===== src/rtl/multi_range_finder.sv =====
// multi_range_finder: streaming min/max/range tracker for NCH tagged channels.
// A go..finish window collects per-channel statistics; after finish one
// registered result word per channel is reported in channel order.
// Optional build macro RANGE_SIGNED_EN: samples are two's complement and all
// compares are signed (default build: unsigned samples).
module multi_range_finder #(
    parameter int WIDTH = 16,
    parameter int NCH   = 4,
    parameter int CW    = $clog2(NCH)
) (
    input  logic             clock,
    input  logic             reset_n,
    input  logic             go,
    input  logic             finish,
    input  logic             data_valid,
    input  logic [WIDTH-1:0] data_in,
    input  logic [CW-1:0]    data_chan,
    output logic             busy,
    output logic             result_valid,
    output logic [CW-1:0]    result_chan,
    output logic [WIDTH-1:0] result_min,
    output logic [WIDTH-1:0] result_max,
    output logic [WIDTH-1:0] result_range,
    output logic             result_empty,
    output logic             debug_error
);

    typedef enum logic [1:0] {
        S_IDLE   = 2'd0,
        S_RUN    = 2'd1,
        S_REPORT = 2'd2
    } state_t;

    // Window start values: the first sample of a channel always replaces them.
`ifdef RANGE_SIGNED_EN
    localparam logic [WIDTH-1:0] INIT_MIN = {1'b0, {(WIDTH-1){1'b1}}};
    localparam logic [WIDTH-1:0] INIT_MAX = {1'b1, {(WIDTH-1){1'b0}}};
`else
    localparam logic [WIDTH-1:0] INIT_MIN = {WIDTH{1'b1}};
    localparam logic [WIDTH-1:0] INIT_MAX = {WIDTH{1'b0}};
`endif

    // One extra bit so a tag can be compared against NCH without wrapping.
    localparam logic [CW:0]   NCH_W   = (CW+1)'(NCH);
    localparam logic [CW-1:0] LAST_CH = CW'(NCH - 1);

    state_t           state_q, state_d;
    logic [CW-1:0]    rpt_q, rpt_d;
    logic [WIDTH-1:0] min_q  [NCH];
    logic [WIDTH-1:0] min_d  [NCH];
    logic [WIDTH-1:0] max_q  [NCH];
    logic [WIDTH-1:0] max_d  [NCH];
    logic             seen_q [NCH];
    logic             seen_d [NCH];
    logic             err_q, err_d;
    logic             rvalid_q, rvalid_d;
    logic [CW-1:0]    rchan_q, rchan_d;
    logic [WIDTH-1:0] rmin_q, rmin_d;
    logic [WIDTH-1:0] rmax_q, rmax_d;
    logic [WIDTH-1:0] rrange_q, rrange_d;
    logic             rempty_q, rempty_d;

    logic             go_acc;
    logic             fin_acc;
    logic             chan_ok;
    logic             err_set;
    logic             load;
    logic [CW-1:0]    sel;

    function automatic logic is_lt(input logic [WIDTH-1:0] a, input logic [WIDTH-1:0] b);
`ifdef RANGE_SIGNED_EN
        return $signed(a) < $signed(b);
`else
        return a < b;
`endif
    endfunction

    function automatic logic is_gt(input logic [WIDTH-1:0] a, input logic [WIDTH-1:0] b);
`ifdef RANGE_SIGNED_EN
        return $signed(a) > $signed(b);
`else
        return a > b;
`endif
    endfunction

    assign busy         = (state_q != S_IDLE);
    assign result_valid = rvalid_q;
    assign result_chan  = rchan_q;
    assign result_min   = rmin_q;
    assign result_max   = rmax_q;
    assign result_range = rrange_q;
    assign result_empty = rempty_q;
    assign debug_error  = err_q;

    // Next-state: window control, per-channel statistics, result word and error flag.
    always_comb begin
        state_d  = state_q;
        rpt_d    = rpt_q;
        min_d    = min_q;
        max_d    = max_q;
        seen_d   = seen_q;
        rvalid_d = 1'b0;
        rchan_d  = rchan_q;
        rmin_d   = rmin_q;
        rmax_d   = rmax_q;
        rrange_d = rrange_q;
        rempty_d = rempty_q;
        load     = 1'b0;
        sel      = '0;

        go_acc  = (state_q == S_IDLE) && go && !finish;
        fin_acc = (state_q == S_RUN) && finish && !go;
        chan_ok = ({1'b0, data_chan} < NCH_W);
        err_set = (go && finish)
                || (finish && (state_q == S_IDLE))
                || (go && (state_q != S_IDLE))
                || (data_valid && (state_q != S_RUN))
                || (data_valid && (state_q == S_RUN) && !chan_ok);

        case (state_q)
            S_IDLE: begin
                if (go_acc) begin
                    for (int c = 0; c < NCH; c++) begin
                        min_d[c]  = INIT_MIN;
                        max_d[c]  = INIT_MAX;
                        seen_d[c] = 1'b0;
                    end
                    state_d = S_RUN;
                end
            end
            S_RUN: begin
                if (data_valid && chan_ok) begin
                    for (int c = 0; c < NCH; c++) begin
                        if (data_chan == c[CW-1:0]) begin
                            if (is_lt(data_in, min_q[c])) min_d[c] = data_in;
                            if (is_gt(data_in, max_q[c])) max_d[c] = data_in;
                            seen_d[c] = 1'b1;
                        end
                    end
                end
                // Channel 0 is loaded from the updated stats so a sample in
                // the finish cycle is part of its result.
                if (fin_acc) begin
                    state_d = S_REPORT;
                    rpt_d   = '0;
                    load    = 1'b1;
                    sel     = '0;
                end
            end
            S_REPORT: begin
                if (rpt_q == LAST_CH) begin
                    state_d = S_IDLE;
                end else begin
                    rpt_d = rpt_q + 1'b1;
                    load  = 1'b1;
                    sel   = rpt_q + 1'b1;
                end
            end
            default: state_d = S_IDLE;
        endcase

        if (load) begin
            rvalid_d = 1'b1;
            rchan_d  = sel;
            for (int c = 0; c < NCH; c++) begin
                if (sel == c[CW-1:0]) begin
                    if (seen_d[c]) begin
                        rmin_d   = min_d[c];
                        rmax_d   = max_d[c];
                        rrange_d = max_d[c] - min_d[c];
                        rempty_d = 1'b0;
                    end else begin
                        rmin_d   = '0;
                        rmax_d   = '0;
                        rrange_d = '0;
                        rempty_d = 1'b1;
                    end
                end
            end
        end

        // A protocol violation wins over the clear from an accepted go.
        if (err_set)     err_d = 1'b1;
        else if (go_acc) err_d = 1'b0;
        else             err_d = err_q;
    end

    // State, statistics and registered result outputs; reset aborts everything.
    always_ff @(posedge clock or negedge reset_n) begin
        if (!reset_n) begin
            state_q  <= S_IDLE;
            rpt_q    <= '0;
            for (int c = 0; c < NCH; c++) begin
                min_q[c]  <= '1;
                max_q[c]  <= '0;
                seen_q[c] <= 1'b0;
            end
            err_q    <= 1'b0;
            rvalid_q <= 1'b0;
            rchan_q  <= '0;
            rmin_q   <= '0;
            rmax_q   <= '0;
            rrange_q <= '0;
            rempty_q <= 1'b0;
        end else begin
            state_q  <= state_d;
            rpt_q    <= rpt_d;
            min_q    <= min_d;
            max_q    <= max_d;
            seen_q   <= seen_d;
            err_q    <= err_d;
            rvalid_q <= rvalid_d;
            rchan_q  <= rchan_d;
            rmin_q   <= rmin_d;
            rmax_q   <= rmax_d;
            rrange_q <= rrange_d;
            rempty_q <= rempty_d;
        end
    end

endmodule


===== config.mk =====
export PLATFORM = ihp-sg13g2
export DESIGN_NAME = multi_range_finder
export DESIGN_NICKNAME = d
export VERILOG_FILES = /design/src/rtl/multi_range_finder.sv
export SDC_FILE = /design/constraint.sdc
export NUM_CORES = 1
export LEC_CHECK = 0
export CORE_UTILIZATION = 48
export DETAILED_ROUTE_END_ITERATION = 10
export DONT_BUFFER_PORTS = 1
export PLACE_DENSITY = 0.62
export RECOVER_POWER = 100
export SLEW_MARGIN = 20
export SYNTH_ARGS = -nofsm -noshare
export SYNTH_HDL_FRONTEND = slang
export SYNTH_SLANG_ARGS = --single-unit

===== constraint.sdc =====
create_clock -name clock -period 3.96 [get_ports clock]
set_input_delay 0.198 -clock clock [delete_from_list [all_inputs] [get_ports clock]]
set_output_delay 0.198 -clock clock [all_outputs]
set_load 0.05 [all_outputs]

==> summary.txt, run 1 <==
Detailed routing
  • DR iter-0 viols: 1,289
  • Drt wl/cell: 33.8 um
  • Total wire length: 71,400 um
  • Vias per cell: roughly 7
  • DRC: 0
  • Via Count: about 15k
  • Initial DRT Pass Iterations: 5
  • Post-route ant nets: 0

Logic synthesis
  • Cell taking the most area after synthesis: dfrbpq_1
  • Commonest cells post-synth: nand2_1, o21ai_1, dfrbpq_1
  • Synth cell types: 38
  • Top post-synthesis cells by area: dfrbpq_1, o21ai_1, nand2_1
  • Mapped cell area: about 28,000 um^2
  • Seq/Total Area, Yosys: 32.4%
  • Syn avg cell area: 13.1 um^2
  • Flops & latches, synth: 187
  • Synth Flop Type: dfrbpq_1
  • Post-synth top area share: 32.4%
  • Most frequent cell after synthesis: nand2_1
  • Syn Inst Count: between 2k and 2.5k
  • Post-synthesis net count: 2,185
  • Synth Warn #: 1

Pwr
  • Clock network power share: 19.2%
  • Sw Ratio: 36.6%
  • Cell Int Power: 0.00610 W
  • LEAKAGE: 1960 nW
  • PwrDens: 338 nW/um^2
  • Seq pwr share: 46.1%
  • Total power draw: 0.00963 W
  • Comb power frac: 34.7%
  • Peak VDD IR: around 11 mV
  • Sw power: roughly 0.0035 W

STA
  • RSZ-0062 raised after global routing: no
  • Clk_skew: 0.00669 ns
  • Setup-failing EPs final: 0
  • Setup TNS: 0 ns
  • FMAX: 0.268 GHz
  • Max-fanout violation count: 1
  • WHS: -0.0452 ns
  • Final Hold Viols: 53
  • Final period utilization: 94.4%
  • Post-layout min period: 3.74 ns
  • Least-Margin Pin Slew: around 0.60 ns
  • Max Transition Viols Final: 0
  • Rel. slew slack: 76.1%

Clocking
  • Clock root cell: buf_8
  • Clock slew at reported path FFs: 0.03 ns
  • H-tree depth: 5
  • CTS tree: done
  • Sink Count: around 190
  • TritonCTS Buffers: 49
  • Max clock buf depth: 3
  • Worst-Skew Late Latency: 0.38 ns

Global routing
  • GRT Metal4 Usage: 0.570%
  • First-pass GRT wire length: 106,000 um
  • Busiest grt layer: Metal2
  • Vias in the first global route: 14.5k
  • Gr usage total: 12.0%
  • Metal3 Track Usage GR: 20.4%
  • Initial antenna violation count: 0
  • Pin count of the biggest net entering global routing: around 180
  • Total gr overflow: 0
  • Metal2 Usage GRT: around 28%

Layout
  • Final Non-Filler Cells: 2,113
  • Layout cell share with drive strength beyond 1: 3.64%
  • Final-layout fill cell count: about 3.4k
  • Nets: roughly 2.1k
  • Number of inserted diodes: 0
  • Area growth syn-to-layout: 0.873%

Setup path
  • Reg-to-reg slack, setup: 0.22 ns
  • WS Path Type: reg2reg
  • Kind of start point of the critical path: flip-flop
  • Critical Path RT: 4.22 ns
  • Reg2reg path depth: 23
  • Reg2reg end: result_range[13]
  • Crit Path Max Fanout: 8
  • Setup crit end kind: flip-flop
  • Crit Reg-Reg Startpoint: state_q[0]
  • CP arrival: 4.00 ns

Hold path
  • Hold WC Path Type: in2async

Outcome
  • Outcome: finished, violations left
  • Failing checks: hold timing, fanout limit

Floorplan
  • # IOs: 77
  • Horiz. Die Dim: 278 um
  • Number of rows in the core area: between 60 and 70
  • Die height: between 200 and 300 um
  • Tapcell Cnt: 0
  • Starting Density: 49.1%
  • CORE AREA: around 58,000 um^2
  • Die Footprint: 77,100 um^2

Place
  • HPWL Detailed: 55,300 um
  • RePlAce Congestion: 0.516
  • Port bufs: 0
  • Placed cell count: 2,036

Run
  • MaxCap Viol Count: 0
how the worst max path moves through the flow:
stage / start / to / slack [ns] / cells past startpoint
floorplan: data_in[13] / result_range[14] / 0.92 / 26
global placement: state_q[0] / result_range[14] / 0.03 / 19
detailed placement: state_q[0] / result_range[14] / 0.02 / 19
CTS: state_q[0] / result_range[14] / 0.01 / 19
global route: max_q[13] / result_range[15] / 0.005 / 21
finish: state_q[0] / result_range[13] / 0.22 / 23
stage by stage:
step | instance area [um^2] | setup slack (ns) | util (%)
finish | 28500 | 0.223 | 49.5
floorplan | 28300 | 0.923 | -
CTS | 28400 | 0.0132 | 49.3
detailed placement | 26700 | 0.0179 | 46.4
global placement | 26700 | 0.0283 | 46.4
global route | 28500 | 0.00491 | 49.5
registers in the layout, summed over array words and instances (netlist names):
name / cells
max_q: 64
result_empty: 1
result_min: 16
state_q: 2
result_valid: 1
seen_q: 4
result_max: 16
rpt_q: 2
debug_error: 1
result_range: 16
min_q: 64
timing repair:
action	CTS	global route
endpoints found under the hold margin	8	0
hold buffers	9	0
setup buffers	0	14
setup endpoints to repair	0	6
gates resized for setup	0	4
layout make-up:
class | instances | area (um^2) | share of cell area [%]
clock buffer | 49 | 1500 | 5.28
clock inverter | 5 | 27.2 | 0.0955
inverter | 141 | 784 | 2.75
multi-input combinational | 1573 | 15800 | 55.4
sequential | 187 | 9160 | 32.1
timing repair buffer | 158 | 1230 | 4.32
kinds of logic (layout without fill, tap and decap cells):
kind of cell           after synthesis  after routing  synth area share [%]
multiplexers                        45             45                  2.89
AO/OA/AOI/OAI                      550            550                  20.1
XOR/XNOR                           156            156                  8.01
AND/OR/NAND/NOR                    822            822                  24.9
flip-flops                         187            187                  32.4
buffers and inverters              402            353                  11.7
cell usage in the layout, fill, tap and decap left out, types with 5 or more instances in the layout:
master | Yosys | final
or3_1 | 9 | 9
buf_8 | 16 | 33
xnor2_1 | 90 | 90
nor4_1 | 21 | 19
a21oi_1 | 129 | 129
a221oi_1 | 58 | 58
nand2_1 | 242 | 241
nand2b_1 | 58 | 58
buf_16 | 2 | 16
dfrbpq_1 | 187 | 187
inv_2 | 6 | 6
a21o_1 | 35 | 35
a22oi_1 | 122 | 122
o21ai_1 | 201 | 201
and4_1 | 8 | 8
nor3_1 | 42 | 43
inv_1 | 134 | 139
nand3_1 | 77 | 77
buf_1 | 157 | 148
nor2_1 | 182 | 184
xor2_1 | 66 | 66
nand4_1 | 24 | 24
mux2_1 | 45 | 45
and2_1 | 45 | 45
a21oi_2 | 5 | 5
nor2b_1 | 41 | 40
and3_1 | 13 | 13
or2_1 | 36 | 36
nor4_2 | 4 | 6
dlygate4sd3_1 | 0 | 9
or4_1 | 6 | 6
power groups by stage:
stage          Sequential, W  Combinational, W  Clock, W
3_5_place_dp         0.00447           0.00323         0
5_1_grt              0.00452           0.00367   0.00194
6_report             0.00444           0.00334   0.00185
2_1_floorplan        0.00427           0.00272         0
4_1_cts              0.00445           0.00328   0.00185
3_3_place_gp         0.00446           0.00318         0
worst max-delay path: stages (launching register included):
cell	delay, ns
dfrbpq_1	0.22
nand2b_1	0.26
nor4_1	0.28
o21ai_1	0.10
nor2b_1	0.12
o21ai_1	0.07
buf_1	0.18
buf_1	0.15
buf_1	0.16
nand2b_1	0.11
a21oi_1	0.17
inv_1	0.12
nand2b_1	0.11
nand2_1	0.09
or4_1	0.22
nand4_1	0.07
buf_1	0.14
a22oi_1	0.12
nor4_2	0.28
nor2_1	0.10
xnor2_1	0.13
o21ai_1	0.19
a221oi_1	0.13
a21oi_1	0.09
metal layers:
layer | wire [um] | vias to the layer above
Metal1 | - | 7344
Metal2 | 33100 | 7114
Metal4 | 4050 | 14
Metal3 | 34100 | 589
Metal5 | 146 | -
Power figures use the tool's default switching activity.
==> inputs of run 2 (changes only) <==
--- a/config.mk
+++ b/config.mk
@@ -5,10 +5,12 @@
 export SDC_FILE = /design/constraint.sdc
 export NUM_CORES = 1
 export LEC_CHECK = 0
+export CELL_PAD_IN_SITES_DETAIL_PLACEMENT = 0
+export CELL_PAD_IN_SITES_GLOBAL_PLACEMENT = 1
 export CORE_UTILIZATION = 48
 export DETAILED_ROUTE_END_ITERATION = 10
 export DONT_BUFFER_PORTS = 1
-export PLACE_DENSITY = 0.62
+export PLACE_DENSITY = 0.77
 export RECOVER_POWER = 100
 export SLEW_MARGIN = 20
 export SYNTH_ARGS = -nofsm -noshare
==> constraint.sdc (replaced) <==
create_clock -name clock -period 3.96 [get_ports clock]
set_input_delay 0.198 -clock clock [delete_from_list [all_inputs] [get_ports clock]]
set_output_delay 0.198 -clock clock [all_outputs]
set_load 0.005 [all_outputs]
==> run 2 against run 1 <==
The run still ends with hold timing, fanout limit unresolved. Clock-buffer cell count is the same. Critical endpoint is now result_range[14]. Clock skew up 0.0013 ns. Final area grew 1.2%. Sequential share of layout area shrank 0.38 points. Non-clock buffer count up 36. Core utilization is 0.59 points higher. Flip-flop and latch count stayed put. Clock power about the same. Sequential power decreased by 8.8%. Largest power group unchanged. Cell count up 1.7%. Highest routed layer unchanged. Maximum frequency rose by 0.34%.
==> summary.txt, run 2 (same netlist as run 1, synthesis figures left out) <==
Detailed routing
  • Routed wl Metal4: 4040 um
  • DR WL Metal3: about 34,000 um
  • WL Metal2: ~35,000 um
  • DR top layer: Metal5
  • DR iter-0 viols: 1,236
  • DRC: 0
  • Vias per cell: 7.07
  • Initial DRT Pass Iterations: 7
  • Post-route ant nets: 0
  • Total wire length: 73,500 um
  • Drt wl/cell: 34.2 um
  • Via Count: 15.2k

Setup path
  • Crit Reg-Reg Startpoint: max_q[61]
  • Reg2reg path depth: 22
  • Critical Path Slowest Stage Cell: nor4_2
  • Critical Path RT: around 4.2 ns
  • CP arrival: 3.97 ns
  • Beginning of the critical path: max_q[61]
  • Critical-path cell list: xor2_1 -> nor4_2 -> nand2_1 -> o21ai_1 -> or3_1 -> and2_1 -> buf_1 -> buf_1 -> nand2_1 -> o21ai_1 -> nand2b_1 -> nand2_1 -> or4_1 -> nand4_1 -> buf_1 -> a22oi_1 -> nor4_2 -> o21ai_1 -> a21o_1 -> xor2_1 -> a221oi_1 -> a221oi_1
  • Delay of the slowest critical-path stage: roughly 0.31 ns
  • Reg-to-reg slack, setup: between 0.2 and 0.25 ns
  • WS Path Type: reg2reg
  • Setup crit end kind: flip-flop
  • Kind of start point of the critical path: flip-flop
  • Crit Path Max Fanout: 8

Layout
  • Largest regs: max_q: 64 flops, min_q: 64 flops
  • Final-layout fill cell count: 3,485
  • Nets: 2,169
  • Most frequent cells in the layout: nand2_1, o21ai_1, dfrbpq_1
  • Layout cell share with drive strength beyond 1: between 3 and 4%
  • Post-layout util: 50.1%
  • Area growth syn-to-layout: 2.07%
  • Commonest non-fill, non-tap cell in the layout: nand2_1
  • Number of inserted diodes: 0

STA
  • Setup TNS: 0 ns
  • FMAX: 0.269 GHz
  • Post-layout min period: about 3.7 ns
  • Setup-failing EPs final: 0
  • Rel. slew slack: 75.4%
  • Clk_skew: 0.00801 ns
  • Final period utilization: 94.0%
  • Setup ws final: ~0.24 ns
  • WHS: -0.0458 ns
  • Max-fanout violation count: 2
  • Final Hold Viols: 61
  • Max Transition Viols Final: 0
  • Least-Margin Pin Slew: 0.617 ns

Place
  • RePlAce Congestion: 0.537
  • Port bufs: 0
  • HPWL Detailed: ~57,000 um
  • Place WS: 0.112 ns

Clocking
  • Sink Count: about 190
  • Clock root cell: buf_8
  • Clock slew at reported path FFs: around 0.030 ns
  • Worst-Skew Late Latency: approximately 0.39 ns
  • Max clock buf depth: 3
  • H-tree depth: 5
  • TritonCTS Buffers: slightly below 50
  • CTS tree: done

Pwr
  • PwrDens: 323 nW/um^2
  • Peak VDD IR: a little under 8 mV
  • Comb power frac: a little over a third
  • LEAKAGE: 1920 nW
  • Sw Ratio: 34.2%
  • Sw power: 0.00318 W
  • Cell Int Power: 0.00613 W
  • Clock network power share: 20.0%
  • Seq pwr share: 43.5%

Floorplan
  • Die Footprint: just under 80,000 um^2
  • Die height: 278 um
  • Number of rows in the core area: 63
  • Horiz. Die Dim: 278 um
  • Tapcell Cnt: 0
  • # IOs: 77
  • CORE AREA: approximately 58,000 um^2
  • Starting Density: ~50%

Outcome
  • Outcome: finished, violations left
  • Failing checks: hold timing, fanout limit

Global routing
  • Initial antenna violation count: 0
  • Total gr overflow: 0
  • Gr usage total: 12.4%
  • Vias in the first global route: between 10k and 15k
  • First-pass GRT wire length: 108,000 um
  • Pin count of the biggest net entering global routing: between 150 and 200

Run
  • MaxCap Viol Count: 0

Hold path
  • Hold WC Path Type: in2async
## run 2: cell types whose count changed in the layout (fill, tap and decap cells not counted), sizes merged
| cell | before | now |
|---|---|---|
| dlygate4sd3 | 9 | 14 |
| buf | 198 | 229 |
## run 2: stage by stage
stage               total power (W)  instances  instance area [um^2]
floorplan                   0.00657       2162                 28300
global placement            0.00730       2075                 27000
detailed placement          0.00736       2075                 27000
CTS                         0.00925       2141                 28700
global route                0.00980       2149                 28800
finish                      0.00931       2149                 28800
## run 2: critical path, delay by kind of cell, from the launching register on
family / cells / cell delay [ns]
AND/OR/NAND/NOR: 10 / 1.80
XOR/XNOR: 2 / 0.21
AO/OA/AOI/OAI: 7 / 0.94
flip-flops: 1 / 0.20
buffers and inverters: 3 / 0.44
## run 2: power groups by stage
stage | combinational, W | sequential [W] | clock (W)
3_5_place_dp | 0.00328 | 0.00407 | 0
6_report | 0.00340 | 0.00405 | 0.00186
4_1_cts | 0.00333 | 0.00406 | 0.00186
5_1_grt | 0.00373 | 0.00412 | 0.00195
2_1_floorplan | 0.00271 | 0.00386 | 0
3_3_place_gp | 0.00323 | 0.00407 | 0
## run 2: worst paths after layout
path | to
max | result_range[14]
min | min_q[0]
max reg2reg | result_range[14]
min reg2reg | result_min[5]
max in group asynchronous | result_min[4]
min in group clock | max_q[23]
## run 2: area by class of cell
class | count | area, um^2 | area share, %
clock buffer | 49 | 1500 | 5.21
timing repair buffer | 194 | 1560 | 5.42
inverter | 141 | 784 | 2.72
clock inverter | 5 | 27.2 | 0.0944
sequential | 187 | 9160 | 31.8
multi-input combinational | 1573 | 15800 | 54.8
## run 2: what timing repair did
action,4_1_cts,5_1_grt
hold buffers,12,2
endpoints found under the hold margin,15,12
setup endpoints to repair,0,6
setup buffers,0,6
gates resized for setup,0,3
## run 2: layer usage
layer | vias up | track usage, %
Metal5 | - | 0
Metal4 | 6 | 0.358
Metal2 | 7204 | 29.3
Metal1 | 7420 | -
Metal3 | 562 | 20.6
==> inputs of run 3 (changes only) <==
--- a/config.mk
+++ b/config.mk
@@ -7,10 +7,10 @@
 export LEC_CHECK = 0
 export CELL_PAD_IN_SITES_DETAIL_PLACEMENT = 0
 export CELL_PAD_IN_SITES_GLOBAL_PLACEMENT = 1
-export CORE_UTILIZATION = 48
+export CORE_UTILIZATION = 51
 export DETAILED_ROUTE_END_ITERATION = 10
 export DONT_BUFFER_PORTS = 1
-export PLACE_DENSITY = 0.77
+export PLACE_DENSITY = 0.82
 export RECOVER_POWER = 100
 export SLEW_MARGIN = 20
 export SYNTH_ARGS = -nofsm -noshare
==> run 3 against run 2 <==
The run still ends with hold timing, fanout limit unresolved. Sequential power about the same. Global-route usage increased by 0.13 points. Flip-flop and latch count unchanged. Final area decreased by 0.52%. Clock-buffer cell count unchanged. Cell count decreased by 0.23%. Routed wire length decreased by 4.2%.
==> summary.txt, run 3 (same netlist as run 1, synthesis figures left out) <==
Clocking
  • Worst-Skew Late Latency: 0.38 ns
  • Clock slew at reported path FFs: 0.03 ns
  • H-tree depth: 5
  • Max clock buf depth: 3
  • TritonCTS Buffers: 49
  • Clock root cell: buf_8
  • Sink Count: around 190
  • CTS tree: done

Floorplan
  • Tapcell Cnt: 0
  • Die Footprint: roughly 73,000 um^2
  • Die height: 270 um
  • Number of rows in the core area: between 60 and 70
  • Starting Density: a little over half
  • # IOs: 77
  • CORE AREA: roughly 54,000 um^2
  • Horiz. Die Dim: ~270 um

STA
  • Setup-failing EPs final: 0
  • Least-Margin Pin Slew: between 0.5 and 0.6 ns
  • Final Hold Viols: 20
  • Post-layout min period: 3.71 ns
  • Max Transition Viols Final: 0
  • FMAX: 0.270 GHz
  • WHS: -0.0423 ns
  • Max-fanout violation count: 1
  • RSZ-0062 raised after global routing: no
  • Setup TNS: 0 ns
  • Final period utilization: between 90% and 100%
  • Rel. slew slack: 80.0%
  • Clk_skew: 0.00678 ns

Global routing
  • Total gr overflow: 0
  • Vias in the first global route: 14.3k
  • Initial antenna violation count: 0
  • First-pass GRT wire length: 105,000 um
  • Gr usage total: 12.5%
  • Pin count of the biggest net entering global routing: ~170

Detailed routing
  • DRC: 0
  • Vias per cell: 7.05
  • Post-route ant nets: 0
  • DR iter-0 viols: about 1.2k
  • Drt wl/cell: ~33 um
  • Initial DRT Pass Iterations: 5
  • Total wire length: 70,500 um
  • Via Count: 15.1k

Setup path
  • Setup crit end kind: flip-flop
  • CP arrival: 3.95 ns
  • Crit Reg-Reg Startpoint: state_q[1]
  • WS Path Type: reg2reg
  • Critical Path RT: 4.21 ns
  • Reg2reg path depth: 21
  • Reg-to-reg slack, setup: 0.25 ns
  • Kind of start point of the critical path: flip-flop
  • Crit Path Max Fanout: 8
  • Reg2reg end: result_range[11]

Place
  • Placed cell count: 2,078
  • Placed Area: 27,100 um^2
  • HPWL Detailed: 55,200 um
  • RePlAce Congestion: 0.509
  • Port bufs: 0

Layout
  • Most frequent cells in the layout: nand2_1, o21ai_1, dfrbpq_1
  • Largest regs: max_q: 64 flops, min_q: 64 flops
  • Area growth syn-to-layout: 1.54%
  • Nets: ~2.2k
  • Number of inserted diodes: 0
  • Final Non-Filler Cells: 2,144
  • Layout cell share with drive strength beyond 1: 3.73%
  • Final-layout fill cell count: 3,177
  • Post-route cell area: approximately 29,000 um^2
  • Commonest non-fill, non-tap cell in the layout: nand2_1

Pwr
  • PwrDens: 323 nW/um^2
  • Peak VDD IR: 6.23 mV
  • LEAKAGE: 1710 nW

Run
  • MaxCap Viol Count: 0

Outcome
  • Outcome: finished, violations left
  • Failing checks: hold timing, fanout limit

Hold path
  • Hold WC Path Type: in2async
==> run 3: changes by cell type in the layout (fill, tap and decap cells not counted), sizes merged <==
| cell | change |
|---|---|
| dlygate4sd3 | -7 |
| buf | +2 |
==> run 3: layer usage <==
layer / wire [um] / GRT usage (%) / vias to the layer above
Metal2: 33900 / 30.0 / 7085
Metal5: 26 / 0 / -
Metal3: 32200 / 20.2 / 617
Metal4: 4240 / 0.739 / 6
Metal1: - / - / 7410
==> run 3: report_power, final <==
part,internal (W),switching (W)
clock,0.00120,0.000640
sequential,0.00361,0.000435
combinational,0.00131,0.00205
==> run 3: layout make-up <==
class / instances / area, um^2 / area share (%)
inverters: 141 / 784 / 2.73
flip-flops and latches: 187 / 9160 / 31.9
multi-input cells: 1573 / 15800 / 54.9
clock inverters: 5 / 27.2 / 0.0948
clock buffers: 49 / 1500 / 5.24
repair buffers: 189 / 1460 / 5.07
==> run 3: worst max-delay path: stages (launching register included) <==
cell and delay (ns):
dfrbpq_1 0.19, nand2b_2 0.27, nor3_1 0.15, buf_1 0.18, nand2b_1 0.11, nor3_1 0.43, buf_2 0.26, buf_2 0.17
nand2_1 0.07, a21oi_1 0.16, nor2b_1 0.20, or2_1 0.14, nor3_1 0.05, nor2_1 0.15, nand4_1 0.28, o21ai_1 0.15
nand2_1 0.09, xnor2_1 0.10, nand2_1 0.07, a21oi_1 0.13, o21ai_1 0.12, a22oi_1 0.12
==> run 3: worst max path at each step <==
stage                     start          endpoint  slack [ns]
floorplan           data_in[13]  result_range[14]        0.92
global placement     data_in[0]  result_range[14]        0.26
detailed placement   data_in[0]  result_range[14]        0.17
CTS                   min_q[48]  result_range[14]        0.18
global route          max_q[63]  result_range[14]        0.02
finish               state_q[1]  result_range[11]        0.25
==> run 3: what timing repair did <==
item,CTS,global route
resized for setup,0,1
hold buffers,7,0
setup buffers,0,3
hold endpoints to repair,19,0
endpoints found under the setup margin,0,5
==> run 3: through the flow <==
step                      power, W  worst slack (ns)  utilization [%]
after floorplan            0.00657             0.923                -
after global placement     0.00728             0.261             50.0
after detailed placement   0.00735             0.170             50.0
after CTS                  0.00921             0.179             53.0
after global routing       0.00976            0.0194             53.0
final                      0.00926             0.255             53.0
